===== src/rtl/linear_proj_out_collector_if.sv =====
// Tile stream from the multi-matmul array into the output collector.
// The master produces tiles; the slave (collector) signals when it can take one.
interface linear_proj_out_collector_if #(
  parameter int TILE_W = 512
) ();
  logic              in_valid;
  logic [TILE_W-1:0] in_data;
  logic              in_ready;

  modport master (output in_valid, output in_data, input in_ready);
  modport slave  (input in_valid, input in_data, output in_ready);
endinterface


===== src/rtl/linear_proj_out_collector.sv =====
// Collects matmul output tiles and serializes each into one BRAM write per
// matmul module, using row-major C addresses; pulses done after the last tile.
module linear_proj_out_collector #(
  parameter int WIDTH_OUT      = 16,
  parameter int BLOCK_SIZE     = 2,
  parameter int NUM_CORES_A    = 2,
  parameter int NUM_CORES_B    = 1,
  parameter int TOTAL_MODULES  = 4,
  parameter int ROW_SIZE_MAT_C = 1,
  parameter int COL_SIZE_MAT_C = 1,
  localparam int SLICE_W  = WIDTH_OUT * BLOCK_SIZE * BLOCK_SIZE * NUM_CORES_A * NUM_CORES_B,
  localparam int TILE_W   = SLICE_W * TOTAL_MODULES,
  localparam int MAX_FLAG = ROW_SIZE_MAT_C * COL_SIZE_MAT_C,
  localparam int NUM_WR   = MAX_FLAG * TOTAL_MODULES,
  localparam int ADDR_W   = (NUM_WR > 1) ? $clog2(NUM_WR) : 1,
  localparam int FLAG_W   = $clog2(MAX_FLAG + 1)
) (
  input  logic                         clk,
  input  logic                         rst_n,
  input  logic                         start,
  linear_proj_out_collector_if.slave   tile_if,
  output logic                         wr_en,
  output logic [ADDR_W-1:0]            wr_addr,
  output logic [SLICE_W-1:0]           wr_data,
  output logic [FLAG_W-1:0]            flag_cnt,
  output logic                         busy,
  output logic                         done
);

  localparam int M_W   = $clog2(TOTAL_MODULES + 1);
  localparam int ROW_W = (ROW_SIZE_MAT_C > 1) ? $clog2(ROW_SIZE_MAT_C) : 1;
  localparam int COL_W = (COL_SIZE_MAT_C > 1) ? $clog2(COL_SIZE_MAT_C) : 1;

  typedef enum logic [1:0] {S_IDLE, S_ACCEPT, S_DRAIN, S_DONE} state_t;

  state_t              state_q, state_d;
  logic [TILE_W-1:0]   tile_q, tile_d;
  logic [M_W-1:0]      m_q, m_d;
  logic [ROW_W-1:0]    row_q, row_d;
  logic [COL_W-1:0]    col_q, col_d;
  logic [FLAG_W-1:0]   flag_cnt_q, flag_cnt_d;
  logic                wr_en_q, wr_en_d;
  logic [ADDR_W-1:0]   wr_addr_q, wr_addr_d;
  logic [SLICE_W-1:0]  wr_data_q, wr_data_d;
  logic                busy_q, busy_d;
  logic                done_q, done_d;

  logic [ADDR_W-1:0]   tile_base;
  logic [SLICE_W-1:0]  cur_slice;

  assign tile_base = ADDR_W'(int'(row_q) * COL_SIZE_MAT_C * TOTAL_MODULES
                             + int'(col_q) * TOTAL_MODULES);

  always_comb begin
    cur_slice = '0;
    for (int i = 0; i < TOTAL_MODULES; i++) begin
      if (int'(m_q) == i) cur_slice = tile_q[i*SLICE_W +: SLICE_W];
    end
  end

  // Slice 0 is issued on the handshake edge so the first write lands one
  // cycle later; the extra drain step with m == TOTAL_MODULES closes the tile.
  always_comb begin
    state_d    = state_q;
    tile_d     = tile_q;
    m_d        = m_q;
    row_d      = row_q;
    col_d      = col_q;
    flag_cnt_d = flag_cnt_q;
    wr_en_d    = 1'b0;
    wr_addr_d  = wr_addr_q;
    wr_data_d  = wr_data_q;
    busy_d     = busy_q;
    done_d     = 1'b0;
    case (state_q)
      S_IDLE: begin
        if (start) begin
          state_d    = S_ACCEPT;
          flag_cnt_d = '0;
          row_d      = '0;
          col_d      = '0;
          busy_d     = 1'b1;
        end
      end
      S_ACCEPT: begin
        if (tile_if.in_valid) begin
          tile_d    = tile_if.in_data;
          m_d       = M_W'(1);
          wr_en_d   = 1'b1;
          wr_addr_d = tile_base;
          wr_data_d = tile_if.in_data[SLICE_W-1:0];
          state_d   = S_DRAIN;
        end
      end
      S_DRAIN: begin
        if (int'(m_q) < TOTAL_MODULES) begin
          wr_en_d   = 1'b1;
          wr_addr_d = tile_base + ADDR_W'(m_q);
          wr_data_d = cur_slice;
          m_d       = m_q + 1'b1;
        end else begin
          flag_cnt_d = flag_cnt_q + 1'b1;
          if (col_q == COL_W'(COL_SIZE_MAT_C - 1)) begin
            col_d = '0;
            row_d = (row_q == ROW_W'(ROW_SIZE_MAT_C - 1)) ? '0 : row_q + 1'b1;
          end else begin
            col_d = col_q + 1'b1;
          end
          if (int'(flag_cnt_q) == MAX_FLAG - 1) begin
            state_d = S_DONE;
            done_d  = 1'b1;
            busy_d  = 1'b0;
          end else begin
            state_d = S_ACCEPT;
          end
        end
      end
      S_DONE: state_d = S_IDLE;
      default: state_d = S_IDLE;
    endcase
  end

  always_ff @(posedge clk) begin
    if (!rst_n) begin
      state_q    <= S_IDLE;
      tile_q     <= '0;
      m_q        <= '0;
      row_q      <= '0;
      col_q      <= '0;
      flag_cnt_q <= '0;
      wr_en_q    <= 1'b0;
      wr_addr_q  <= '0;
      wr_data_q  <= '0;
      busy_q     <= 1'b0;
      done_q     <= 1'b0;
    end else begin
      state_q    <= state_d;
      tile_q     <= tile_d;
      m_q        <= m_d;
      row_q      <= row_d;
      col_q      <= col_d;
      flag_cnt_q <= flag_cnt_d;
      wr_en_q    <= wr_en_d;
      wr_addr_q  <= wr_addr_d;
      wr_data_q  <= wr_data_d;
      busy_q     <= busy_d;
      done_q     <= done_d;
    end
  end

  assign tile_if.in_ready = (state_q == S_ACCEPT);
  assign wr_en            = wr_en_q;
  assign wr_addr          = wr_addr_q;
  assign wr_data          = wr_data_q;
  assign flag_cnt         = flag_cnt_q;
  assign busy             = busy_q;
  assign done             = done_q;

endmodule


===== src/flat_wrapper.sv =====
// flat-port wrapper written by rule: the top's interface ports become plain ports
module linear_proj_out_collector_flat 
#(
  parameter int WIDTH_OUT      = 16,
  parameter int BLOCK_SIZE     = 2,
  parameter int NUM_CORES_A    = 2,
  parameter int NUM_CORES_B    = 1,
  parameter int TOTAL_MODULES  = 4,
  parameter int ROW_SIZE_MAT_C = 1,
  parameter int COL_SIZE_MAT_C = 1,
  localparam int SLICE_W  = WIDTH_OUT * BLOCK_SIZE * BLOCK_SIZE * NUM_CORES_A * NUM_CORES_B,
  localparam int TILE_W   = SLICE_W * TOTAL_MODULES,
  localparam int MAX_FLAG = ROW_SIZE_MAT_C * COL_SIZE_MAT_C,
  localparam int NUM_WR   = MAX_FLAG * TOTAL_MODULES,
  localparam int ADDR_W   = (NUM_WR > 1) ? $clog2(NUM_WR) : 1,
  localparam int FLAG_W   = $clog2(MAX_FLAG + 1)
)
  (clk, rst_n, start, wr_en, wr_addr, wr_data, flag_cnt, busy, done, tile_if_in_valid, tile_if_in_data, tile_if_in_ready);
  linear_proj_out_collector_if #(.TILE_W(((128) * (4)))) tile_if_i ();
  input  logic clk;
  input  logic rst_n;
  input  logic start;
  output logic wr_en;
  output logic [ADDR_W-1:0] wr_addr;
  output logic [SLICE_W-1:0] wr_data;
  output logic [FLAG_W-1:0] flag_cnt;
  output logic busy;
  output logic done;
  input wire logic [$bits(tile_if_i.in_valid)-1:0] tile_if_in_valid;
  input wire logic [$bits(tile_if_i.in_data)-1:0] tile_if_in_data;
  output wire logic [$bits(tile_if_i.in_ready)-1:0] tile_if_in_ready;
  assign tile_if_i.in_valid = tile_if_in_valid;
  assign tile_if_i.in_data = tile_if_in_data;
  assign tile_if_in_ready = tile_if_i.in_ready;
  linear_proj_out_collector #(.WIDTH_OUT(WIDTH_OUT), .BLOCK_SIZE(BLOCK_SIZE), .NUM_CORES_A(NUM_CORES_A), .NUM_CORES_B(NUM_CORES_B), .TOTAL_MODULES(TOTAL_MODULES), .ROW_SIZE_MAT_C(ROW_SIZE_MAT_C), .COL_SIZE_MAT_C(COL_SIZE_MAT_C)) u_core (.clk(clk), .rst_n(rst_n), .start(start), .tile_if(tile_if_i), .wr_en(wr_en), .wr_addr(wr_addr), .wr_data(wr_data), .flag_cnt(flag_cnt), .busy(busy), .done(done));
endmodule

===== config.mk =====
export PLATFORM = ihp-sg13g2
export DESIGN_NAME = linear_proj_out_collector_flat
export DESIGN_NICKNAME = d
export VERILOG_FILES = /design/src/rtl/linear_proj_out_collector_if.sv /design/src/rtl/linear_proj_out_collector.sv /design/src/flat_wrapper.sv
export SDC_FILE = /design/constraint.sdc
export NUM_CORES = 1
export LEC_CHECK = 0
export ABC_AREA = 0
export ABC_CLOCK_PERIOD_IN_PS = 1500
export BUFFER_PORTS_ARGS = -buffer_cell sg13g2_buf_2
export CORE_ASPECT_RATIO = 0.9
export CORE_MARGIN = 24
export CORE_UTILIZATION = 48
export CTS_CLUSTER_SIZE = 4
export DETAILED_ROUTE_END_ITERATION = 10
export PLACE_DENSITY = 0.71
export SLEW_MARGIN = 30
export SYNTH_ARGS = -nofsm -noshare
export SYNTH_HDL_FRONTEND = slang
export SYNTH_SLANG_ARGS = --single-unit

===== constraint.sdc =====
create_clock -name clk -period 1.5 [get_ports clk]
set_clock_uncertainty 0.2 [all_clocks]
set_input_delay 0.3 -clock clk [delete_from_list [all_inputs] [get_ports clk]]
set_output_delay 0.3 -clock clk [all_outputs]
set_load 0.02 [all_outputs]

**Word-level counts from Yosys, hierarchy flattened**

Index checks and enable logic that the tools add are counted.
W data, S select, Z words.

- Logic and storage cells: 66
- Input port bits: 516
- Register bits: 651
- Output and inout port bits: 135

- $add $sub $neg: 4
- Eq/ne operators: 11
- Reductions and logical operators: 10
- $lt $le $gt $ge: 1
- Bitwise gates (word level): 2
- Mux-type cells: 29

Operator list:

| operator | count |
|---|---|
| $mux W128 | 6 |
| $pmux W128 S2 | 1 |
| $mux W2 | 6 |
| $reduce_and A3 Y1 | 3 |
| $mux W1 | 8 |
| $ne A2 B2 Y1 const B | 4 |
| $pmux W2 S4 | 1 |
| $eq A3 B3 Y1 const B | 2 |
| $mux W3 | 2 |
| $pmux W1 S2 | 3 |
| $pmux W3 S2 | 1 |
| $eq A2 B2 Y1 const B | 2 |
| $pmux W2 S2 | 1 |
| $reduce_and A4 Y1 | 1 |
| $reduce_bool A2 Y1 | 2 |
| $add A3 B1 Y3 const B | 1 |
| $eq A3 B2 Y1 const B | 1 |
| $logic_not A3 Y1 | 1 |
| $lt A3 B3 Y1 const B | 1 |
| $reduce_or A3 Y1 | 1 |
| $add A1 B1 Y2 const AB | 1 |
| $add A2 B2 Y2 | 1 |
| $eq A2 B1 Y1 const B | 1 |
| $logic_not A2 Y1 | 1 |
| 4 further kinds | 5 |

**Longest topological paths before layout**

Gate-level depths: netlist of the first run.

- Depth after elaboration: 7
- Gate-level depth with buffers: 9
- Mapped depth without buffers: 4

**Least setup slack after synthesis of the first run**

OpenSTA, ideal clock, no wires.

- Path type: flip-flop to flip-flop
- From: register u_core.state_q[0]
- To: register u_core.wr_data_q[100], in the netlist u_core.wr_data[100]
- Path buffers: 5
- Required time: 1.172 ns
- Arrival: 1.005 ns
- Path slack: 0.167 ns
- Cell stages (with the launch flop): 10
- Setup time: 0.128 ns
- Period minus slack after synthesis: 1.333 ns
- Cell sequence: dfrbpq_1 > buf_16 > nor2b_2 > buf_8 > a221oi_1 > buf_4 > buf_16 > buf_16 > nand2_2 > o21ai_1

- Word-level cells in the longest chain between the ends: 3
- Elaborated cells between the ends (all ways): 7
- Those cells by class: 4 x eq/ne; 1 x mux; 2 x reduce/logical

Ends and longest elaborated chain:

| element | line | source |
|---|---|---|
| start: declaration | linear_proj_out_collector.sv:36 | `state_t state_q, state_d;` |
| start signal: assignment | linear_proj_out_collector.sv:137 | `state_q <= state_d;` |
| $eq A2 B2 Y1 / $eq A2 B1 Y1 (equally long branches) | linear_proj_out_collector.sv:75 | `case (state_q)` |
| $ne A2 B1 Y1 (no source line) (tied with other cells) | -- |  |
| $reduce_and A3 Y1 (no source line) | -- |  |
| end signal: assignment | linear_proj_out_collector.sv:145 | `wr_data_q <= wr_data_d;` |
| end: declaration | linear_proj_out_collector.sv:44 | `logic [SLICE_W-1:0] wr_data_q, wr_data_d;` |

Several ways; a longest one is shown, not always the timed one.
A chain may end at the register's enable or synchronous reset.

**Final worst setup path of the first run**

- From: register u_core.state_q[0]
- To: register u_core.tile_q[262]

- Word-level cells in the longest chain between the ends: 2

Ends and longest elaborated chain:

| element | line | source |
|---|---|---|
| $eq A2 B1 Y1 | linear_proj_out_collector.sv:75 |  |
| $reduce_and A2 Y1 (no source line) | -- |  |
| end signal: assignment | linear_proj_out_collector.sv:138 | `tile_q <= tile_d;` |
| end: declaration | linear_proj_out_collector.sv:37 | `logic [TILE_W-1:0] tile_q, tile_d;` |

Every way passes these cells.

==> results summary, run 1 <==
The number of max-fanout violations in the final report came out at 1. The run finished, with violations left. In this run the biggest area consumer among cell types represents about half of the synthesized area. The utilization of the core after routing is 76.1%.

The detailed-route wire length is between 200 and 250 mm. The overflow left after global routing is 0. The register share of total power is approximately 42%. Summed over all instances, the cell type with the most area after synthesis is sg13g2_dfrbpq_1. The via count of the first global-routing pass is 36200. The initial antenna violation count is 0. The biggest fanout along the worst timing path is 8. The number of buffers on the longest clock path came out at 4. The share of total power dissipated in combinational logic is under 10%.

The number of well taps is 0. The final antenna diode count is 0. Clock tree synthesis inserted a total of approximately 210 buffers. For this run, the detailed router's first-pass iteration total came to 6. The Metal3 capacity usage during global routing came out at about 22%.

The critical path startpoint is u_core.state_q[0]$_SDFFE_PN0P_. The average detailed-routed wire length per instance is roughly 34 µm. In the synthesized netlist the dominant register cell turns out to be sg13g2_dfrbpq_1. The Metal4 track demand over resource in global routing is 3.27%. The max capacitance violation total came out at 0. The cell count after synthesis is ~3700. In this run the standard cell core region covers approximately 0.13 mm². The number of top-level pins is between 600 and 700. The clock transition time at the flip-flop clock pins of the worst setup and hold paths is about 20 ps. After the first detailed-routing iteration, the DRC count stood at around 3300. Once routing completed, OpenROAD measured the worst setup slack at between 4 and 5 ps. The relative max-transition margin came out at about nine tenths. By startpoint and endpoint, the worst setup path is classified as reg2reg.

The number of vias after detailed routing is between 30000 and 40000. The nature of the critical path startpoint is a register. The latest clock arrival within the worst-skew pair came out at between 400 and 500 ps. The Metal2 usage came out at 38.4%. The amount of wire on Metal3 after detailed routing is 82.5 mm. The peak clock frequency supported by timing came out at 669 MHz. The remaining antenna violation count after routing came out at 0. The leakage power came out at about 3000 nW. The synthesized cell area came out at slightly above 0.06 mm². The number of sinks driven by the clock tree came out at between 600 and 700.

The count of distinct cell types in the synthesized netlist came out at 30. The internal power summed over all cells is 48.2 mW. Global routing used 15.4% of the available tracks. The H-tree was split into 5 levels. The post-route netlist has a little over a quarter of its cells at a drive strength greater than 1. The first global-routing pass estimated 291 mm of wire. The maximum vdd ir drop is 18000 µV.

The placed wire-length estimate is between 100 and 150 mm. The share of the clock period used by the worst path after layout is 99.7%. The final count of pins violating max slew came to 0. The number of nets in the layout came out at 6666. The required time of the critical path is about 1600 ps. The setup violation total in the final timing report came out at 0.

The area overhead of the layout relative to synthesis came out at 56.9%. The count of port buffers added during placement came out at 650. The arrival time at the worst endpoint came out at ~1600 ps. The initialized floorplan defines a little under 90 standard-cell rows. The final hold violation count is 0.

For this configuration, the core starts out at a cell density of 48.5%. The largest net degree at the start of global routing came out at 17. The clock tree from TritonCTS is done.

Averaged over all synthesized cells, the footprint is between 15 and 20 µm². The worst register-to-register path begins at u_core.state_q[0]$_SDFFE_PN0P_. Setup repair after global routing could not meet its margin everywhere.

By count the netlist is led by 1027 x sg13g2_nand2_1, 651 x sg13g2_dfrbpq_1, 574 x sg13g2_a21oi_1. Sequential cells were found to cover between 50% and 60% of the synthesized design area. Summed over all nets, wire length on Metal4 after detailed routing comes to between 20 and 25 mm. The clock network burns 48.4% of the power. The startpoint of the lowest-slack hold path is tile_if_in_data[2]. For this design the ratio of total power to cell area is 611 mW/mm². The floorplan step defined a die boundary enclosing 0.165 mm². In this run the most used layer during global routing was Metal2. After synthesis the netlist holds a flip-flop and latch count of approximately 650. For this run, design rule violations remaining after detail routing come to 0. The net load switching power came out at 10.8 mW. Of the total power, the share spent switching nets is a little under a fifth. In the routed layout, each cell is associated on average with a via count of 6.03. The slew at the pin closest to its max-slew limit came out at approximately 270 ps. The count of synthesis-stage warnings from yosys is 1. The weighted congestion at the end of routability-driven global placement is between 0.5 and 0.6. The tightest min-delay check is of the in2reg type.

The pre-CTS setup slack came out at -440 ps. The floorplan step set the die height to 388 µm. Among all cell types in the netlist, the one instantiated most often is sg13g2_nand2_1.

The final reports fail on max-fanout violations. The type of element capturing the critical path is a register. The post-layout total power came out at 59.0 mW.

After detailed routing, the wire length on Metal2 is ~110 mm. The filler cell count in the final layout came out at 4691. After synthesis, the cell types taking the most area are sg13g2_dfrbpq_1 52%, sg13g2_nand2_1 12%, sg13g2_a21oi_1 8.5%, sg13g2_mux2_1 4.0%, sg13g2_a221oi_1 3.0%.

The cell at the root of the clock tree is sg13g2_buf_16. The minimum clock period after layout is 1500 ps. The floorplan die width is between 400 and 500 µm.
-- cells by family (layout without fill, tap and decap cells) --
| logic type | after synthesis | in the layout | synth area share, % |
|---|---|---|---|
| compound gates | 971 | 971 | 15.9 |
| mux | 137 | 137 | 4.04 |
| simple gates | 1543 | 1543 | 19.9 |
| flops | 651 | 651 | 51.8 |
| buf+inv | 407 | 2198 | 8.40 |
| other cells | 1 | 651 | 0.0118 |
| xor+xnor | 1 | 1 | 0.0236 |
-- sequential cells by signal, indices dropped and copies added (netlist names) --
name	flops
u_core.wr_addr	2
u_core.done	1
u_core.m_q	3
u_core.state_q	2
u_core.flag_cnt	1
u_core.wr_data	128
u_core.busy	1
u_core.tile_q	512
u_core.wr_en	1
-- power groups by stage --
stage | Clock (mW) | Combinational, mW | Sequential, mW
after detailed placement | 0 | 3.97 | 25.1
after global routing | 29.2 | 5.84 | 25.0
after CTS | 28.2 | 4.89 | 24.9
after floorplan | 0 | 2.12 | 25.1
final | 28.5 | 5.50 | 24.9
after global placement | 0 | 3.92 | 25.0
-- critical path: stages (launching register included) --
cell             delay [ps]
sg13g2_dfrbpq_2         180
sg13g2_nor2b_2          150
sg13g2_buf_8            110
sg13g2_and2_2           140
sg13g2_buf_16           110
sg13g2_buf_16            80
sg13g2_buf_8             80
sg13g2_buf_2             80
sg13g2_nand2_1           70
sg13g2_a21oi_1          140
-- timing repair --
action                                  4_1_cts  5_1_grt
hold endpoints to repair                    629        0
resized for setup                            43      398
setup buffers                                 8       16
endpoints found under the setup margin      201      470
pin swaps                                     6       56
hold buffers                                510        0
-- layer usage --
| layer | part of all wire (%) | vias up |
|---|---|---|
| Metal2 | 50 | 17500 |
| Metal3 | 39 | 2226 |
| Metal5 | 0.052 | - |
| Metal1 | - | 17300 |
| Metal4 | 11 | 22 |
-- stage by stage --
stage / instances / hold slack [ps] / cell area [µm²] / TNS, ps
after floorplan: 4361 / 73.4 / 66300 / 0
after global placement: 5394 / 69.9 / 75700 / -8770
after detailed placement: 5402 / 73.4 / 75700 / -157040
after CTS: 6136 / 8.68 / 94100 / -1450
after global routing: 6152 / -4.41 / 96600 / -1550
final: 6152 / 61.7 / 96600 / 0
-- cell type report --
cell class / count / area, µm² / share of cell area (%)
clock buffers: 215 / 9750 / 10.1
multi-input cells: 2652 / 25500 / 26.4
flip-flops and latches: 651 / 31900 / 33.0
inverters: 65 / 372 / 0.385
repair buffers: 1917 / 24400 / 25.2
clock inverters: 1 / 5.44 / 0.00563
tie cells: 651 / 4720 / 4.89
-- placed cells by master (no fill, tap or decap), types with 2 or more instances in the layout --
cell,synthesis,layout
sg13g2_nand2_1,1027,892
sg13g2_buf_2,144,801
sg13g2_tiehi,1,651
sg13g2_dfrbpq_1,651,647
sg13g2_dlygate4sd3_1,0,510
sg13g2_a21oi_1,574,490
sg13g2_buf_1,85,339
sg13g2_nand2_2,126,261
sg13g2_buf_16,27,250
sg13g2_o21ai_1,192,192
sg13g2_buf_8,45,149
sg13g2_mux2_1,137,137
sg13g2_nand3_1,131,131
sg13g2_a221oi_1,129,129
sg13g2_nand2b_1,100,99
sg13g2_a21oi_2,0,84
sg13g2_buf_4,41,83
sg13g2_nor2_1,80,79
sg13g2_a21o_1,70,70
sg13g2_nor2b_1,69,68
sg13g2_inv_1,62,62
sg13g2_a22oi_1,6,6
sg13g2_dfrbpq_2,0,4
sg13g2_inv_4,2,3
sg13g2_nor3_2,2,3
sg13g2_nor2b_2,1,2
sg13g2_nor2_2,1,2
-- final timing paths --
| path | end | slack [ps] | depth (start not counted) |
|---|---|---|---|
| min | u_core.tile_q[2]$_SDFFE_PN0P_ | 60 | 5 |
| min reg2reg | u_core.wr_data[0]$_SDFFE_PN0P_ | 80 | 2 |
| max reg2reg | u_core.tile_q[262]$_SDFFE_PN0P_ | 5 | 9 |
| max | u_core.tile_q[262]$_SDFFE_PN0P_ | 5 | 9 |
(Power assumes the default switching activity.)
==> run 2, diff against run 1 <==
- ABC_CLOCK_PERIOD_IN_PS: 1500 -> 1400
- CORE_MARGIN: 24 -> 35
- CORE_UTILIZATION: 48 -> 37
- PLACE_DENSITY: 0.71 -> unset
- clock period: 1.5 -> 1.4 ns (I/O delays scaled with it)
==> results summary, run 2 (same netlist as run 1, synthesis figures left out) <==
The flow ran to the end, but the final reports show violations. The final reports fail on max-fanout violations, negative setup slack. The overflow left after global routing is 0 (unchanged). The starting DRC count in detailed routing is 2537 (-23%).

The net load switching power came out at 11.4 mW (+5.3%). The minimum clock period after layout was 1590 ps (+93.2 ps). The switching fraction of total power is 18.0% (-0.32 points). The placed wire-length estimate is 153 mm (+12%).

The floorplan die width is 500 µm (+18%). The full die area is 0.229 mm² (+38%). The ratio of total power to cell area is 651 mW/mm² (+6.7%). The cell at the root of the clock tree is sg13g2_buf_16. The total routing resource utilization after global routing is 11.2% (-4.3 points). The count of port buffers added during placement came to 650 (unchanged). The leakage power came to 5140 nW (+75%).

The setup slack of the most critical reg-to-reg path came out at -190 ps (-190 ps). The detailed-route wire length is 205 mm (-2.6%). The post-layout total power is 63.2 mW (+7.2%). The number of nets in the layout is 6703 (+0.56%). The largest net degree at the start of global routing came to 17 (unchanged). The placed cell count came out at 5404 (+0.037%).

The clock group share of total power is 48.3% (about the same). The required time of the critical path came out at 1480 ps (-80 ps). The signal on the critical path passes through nor2b_2 > buf_2 > and2_2 > buf_8 > buf_16 > buf_8 > buf_2 > buf_1 > nand2_1 > a21oi_1. The number of well taps came out at 0 (unchanged). The latest clock arrival within the worst-skew pair was 420 ps (about the same). The biggest fanout along the worst timing path came out at 8 (unchanged). The core outline area was 0.164 mm² (+29%).

The critical path buffer and inverter count came out at 6 (+1). The setup violation total in the final timing report came out at 312 (+312). The initial cell density of the core is 37.6% (-11 points). The maximum single-stage delay on the critical path is 170 ps (about the same). The number of top-level pins is 651 (unchanged). Following the worst setup path forward leads to its endpoint at u_core.tile_q[287]$_SDFFE_PN0P_.

The maximum vdd ir drop is 24400 µV (+35%). The number of buffers added by the clock tree synthesis step is 212 (unchanged). The final hold violation count is 0 (unchanged). The cell row count is 101 (+13%). The slew at the pin closest to its max-slew limit is 306 ps (+34.2 ps).

The level count of the clock H-tree is 5 (unchanged). In this run the worst setup path begins at u_core.state_q[0]$_SDFFE_PN0P_. Leaving out fill and tap cells, the most frequent cells in the layout are 981 x sg13g2_nand2_1, 779 x sg13g2_buf_2, 651 x sg13g2_tiehi. The worst register-to-register path begins at u_core.state_q[0]$_SDFFE_PN0P_.

The floorplan die height is 457 µm (+18%). The number of vias per cell after detailed routing came out at 5.69 (-5.5%). The reg-to-reg critical path endpoint is u_core.tile_q[287]$_SDFFE_PN0P_. The register share of total power is 42.2% (about the same). The weighted congestion at the end of routability-driven global placement is 0.560 (-6.3%). The average detailed-routed wire length per instance came to 33.1 µm (-3.2%). The library cell used most frequently in the layout, excluding fill and tap cells, is sg13g2_nand2_1. The type of the tightest min-delay check is reg2reg. The combinational power share is 9.5% (+0.2 points).

The share of the clock period used by the worst path after layout was 113% (+14 points). The flip-flop count of the largest register, all copies and words added came out at 512 (unchanged). The clock tree from TritonCTS is done. The max capacitance violation total came out at 0 (unchanged).

STA classifies the critical path startpoint as a register. The logic depth of the worst setup path including buffers came out at 10 (+1). The wire length of the first global-routing pass is 288 mm (-0.92%).

The path depth of the worst reg2reg path is 10 (+1). The non-filler instance count after layout came to 6191 (+0.63%). The relative max-transition margin came out at 87.8% (-1.4 points). The number of buffers on the longest clock path was 4 (unchanged).

The slowest stage of the critical path is the sg13g2_dfrbpq_1 cell. The arrival time at the worst endpoint is 1670 ps (+120 ps). The peak clock frequency supported by timing came to 630 MHz (-5.9%). The remaining antenna violation count after routing came out at 0 (unchanged).

The ratio of cells with drive above 1 in the final layout came to 24.2% (-2.5 points). The number of sinks driven by the clock tree is 651 (unchanged). The final worst slack is -188 ps (-193 ps). The category of the critical setup timing path is reg2reg. The total cell area at the placement stage came out at 0.0764 mm² (+0.90%). The final cell area excluding filler cells came out at 0.0970 mm² (+0.42%). Setup repair after global routing could not meet its margin everywhere. The number of max-fanout violations in the final report is 1 (unchanged). The register with the most flip-flops is u_core.tile_q. The via count of the first global-routing pass came out at 35800 (-1.0%). The remaining design rule violation count was 0 (unchanged).

The final count of pins violating max slew is 0 (unchanged). The initial antenna violation count came to 1 (+1). The utilization of the core after routing was 59.2% (-17 points). The clock transition time at the flip-flop clock pins of the worst setup and hold paths is 20 ps (about the same). The number of search-and-repair iterations in the first detailed-routing pass is 5 (-1). The internal power summed over all cells came out at 51.8 mW (+7.6%).

The area overhead of the layout relative to synthesis is 57.5%. The pre-CTS setup slack came out at -240 ps (+200 ps). The cell family contributing the most delay on the critical path is buffers and inverters. The worst setup path is captured at a register.

The number of vias after detailed routing came out at 35200 (-4.9%).
[run 2: layer usage]
layer	routed length (µm)	share of wire (%)	global-route usage, %	vias up
Metal1	-	-	-	17400
Metal2	106000	52	27.2	16500
Metal3	85700	42	17.2	1299
Metal4	13000	6.3	1.26	12
Metal5	36	0.018	0	-
[run 2: per-stage QoR]
| stage | TNS, ps | hold slack [ps] |
|---|---|---|
| CTS | -17040 | 43.8 |
| detailed placement | -43550 | 74.4 |
| global placement | -36150 | 69.5 |
| finish | -14010 | 77.4 |
| floorplan | 0 | 73.4 |
| global route | -45210 | 50.9 |
[run 2: layout make-up]
cell class	count	area, µm²
fill	8125	67000
sequential	651	31900
timing repair buffer	1954	25500
multi-input combinational	2652	24700
clock buffer	215	9750
tie	651	4720
inverter	65	379
antenna	2	10.9
clock inverter	1	5.44
[run 2: worst register-to-register path, stage delays in order (launching register included)]
cell and delay, ps:
sg13g2_dfrbpq_1 170, sg13g2_nor2b_2 130, sg13g2_buf_2 130, sg13g2_and2_2 140, sg13g2_buf_8 130, sg13g2_buf_16 110
sg13g2_buf_8 70, sg13g2_buf_2 130, sg13g2_buf_1 100, sg13g2_nand2_1 70, sg13g2_a21oi_1 90
[run 2: power by group through the flow]
stage                     sequential (mW)  clock, mW  combinational (mW)
after CTS                            26.7       30.5                5.76
final                                26.7       30.5                5.99
after floorplan                      26.9          0                2.27
after detailed placement             26.8          0                4.47
after global placement               26.8          0                4.42
after global routing                 26.7       31.5                6.42
[run 2: worst min-delay path by stage]
stage | end | cells after the start | from
final | u_core.wr_data[79]$_SDFFE_PN0P_ | 2 | u_core.wr_data[79]$_SDFFE_PN0P_
after global routing | u_core.tile_q[302]$_SDFFE_PN0P_ | 5 | rst_n
after CTS | u_core.tile_q[302]$_SDFFE_PN0P_ | 5 | rst_n
after detailed placement | u_core.wr_data[94]$_SDFFE_PN0P_ | 2 | u_core.wr_data[94]$_SDFFE_PN0P_
after global placement | u_core.wr_data[30]$_SDFFE_PN0P_ | 2 | u_core.wr_data[30]$_SDFFE_PN0P_
after floorplan | u_core.tile_q[339]$_SDFFE_PN0P_ | 2 | u_core.tile_q[339]$_SDFFE_PN0P_
[run 2: timing repair]
item                                    CTS  global route
hold buffers                            516             0
endpoints found under the setup margin  446           557
endpoints found under the hold margin   642             0
pin swaps                                98            59
resized for setup                       170            66
setup buffers                            39            19
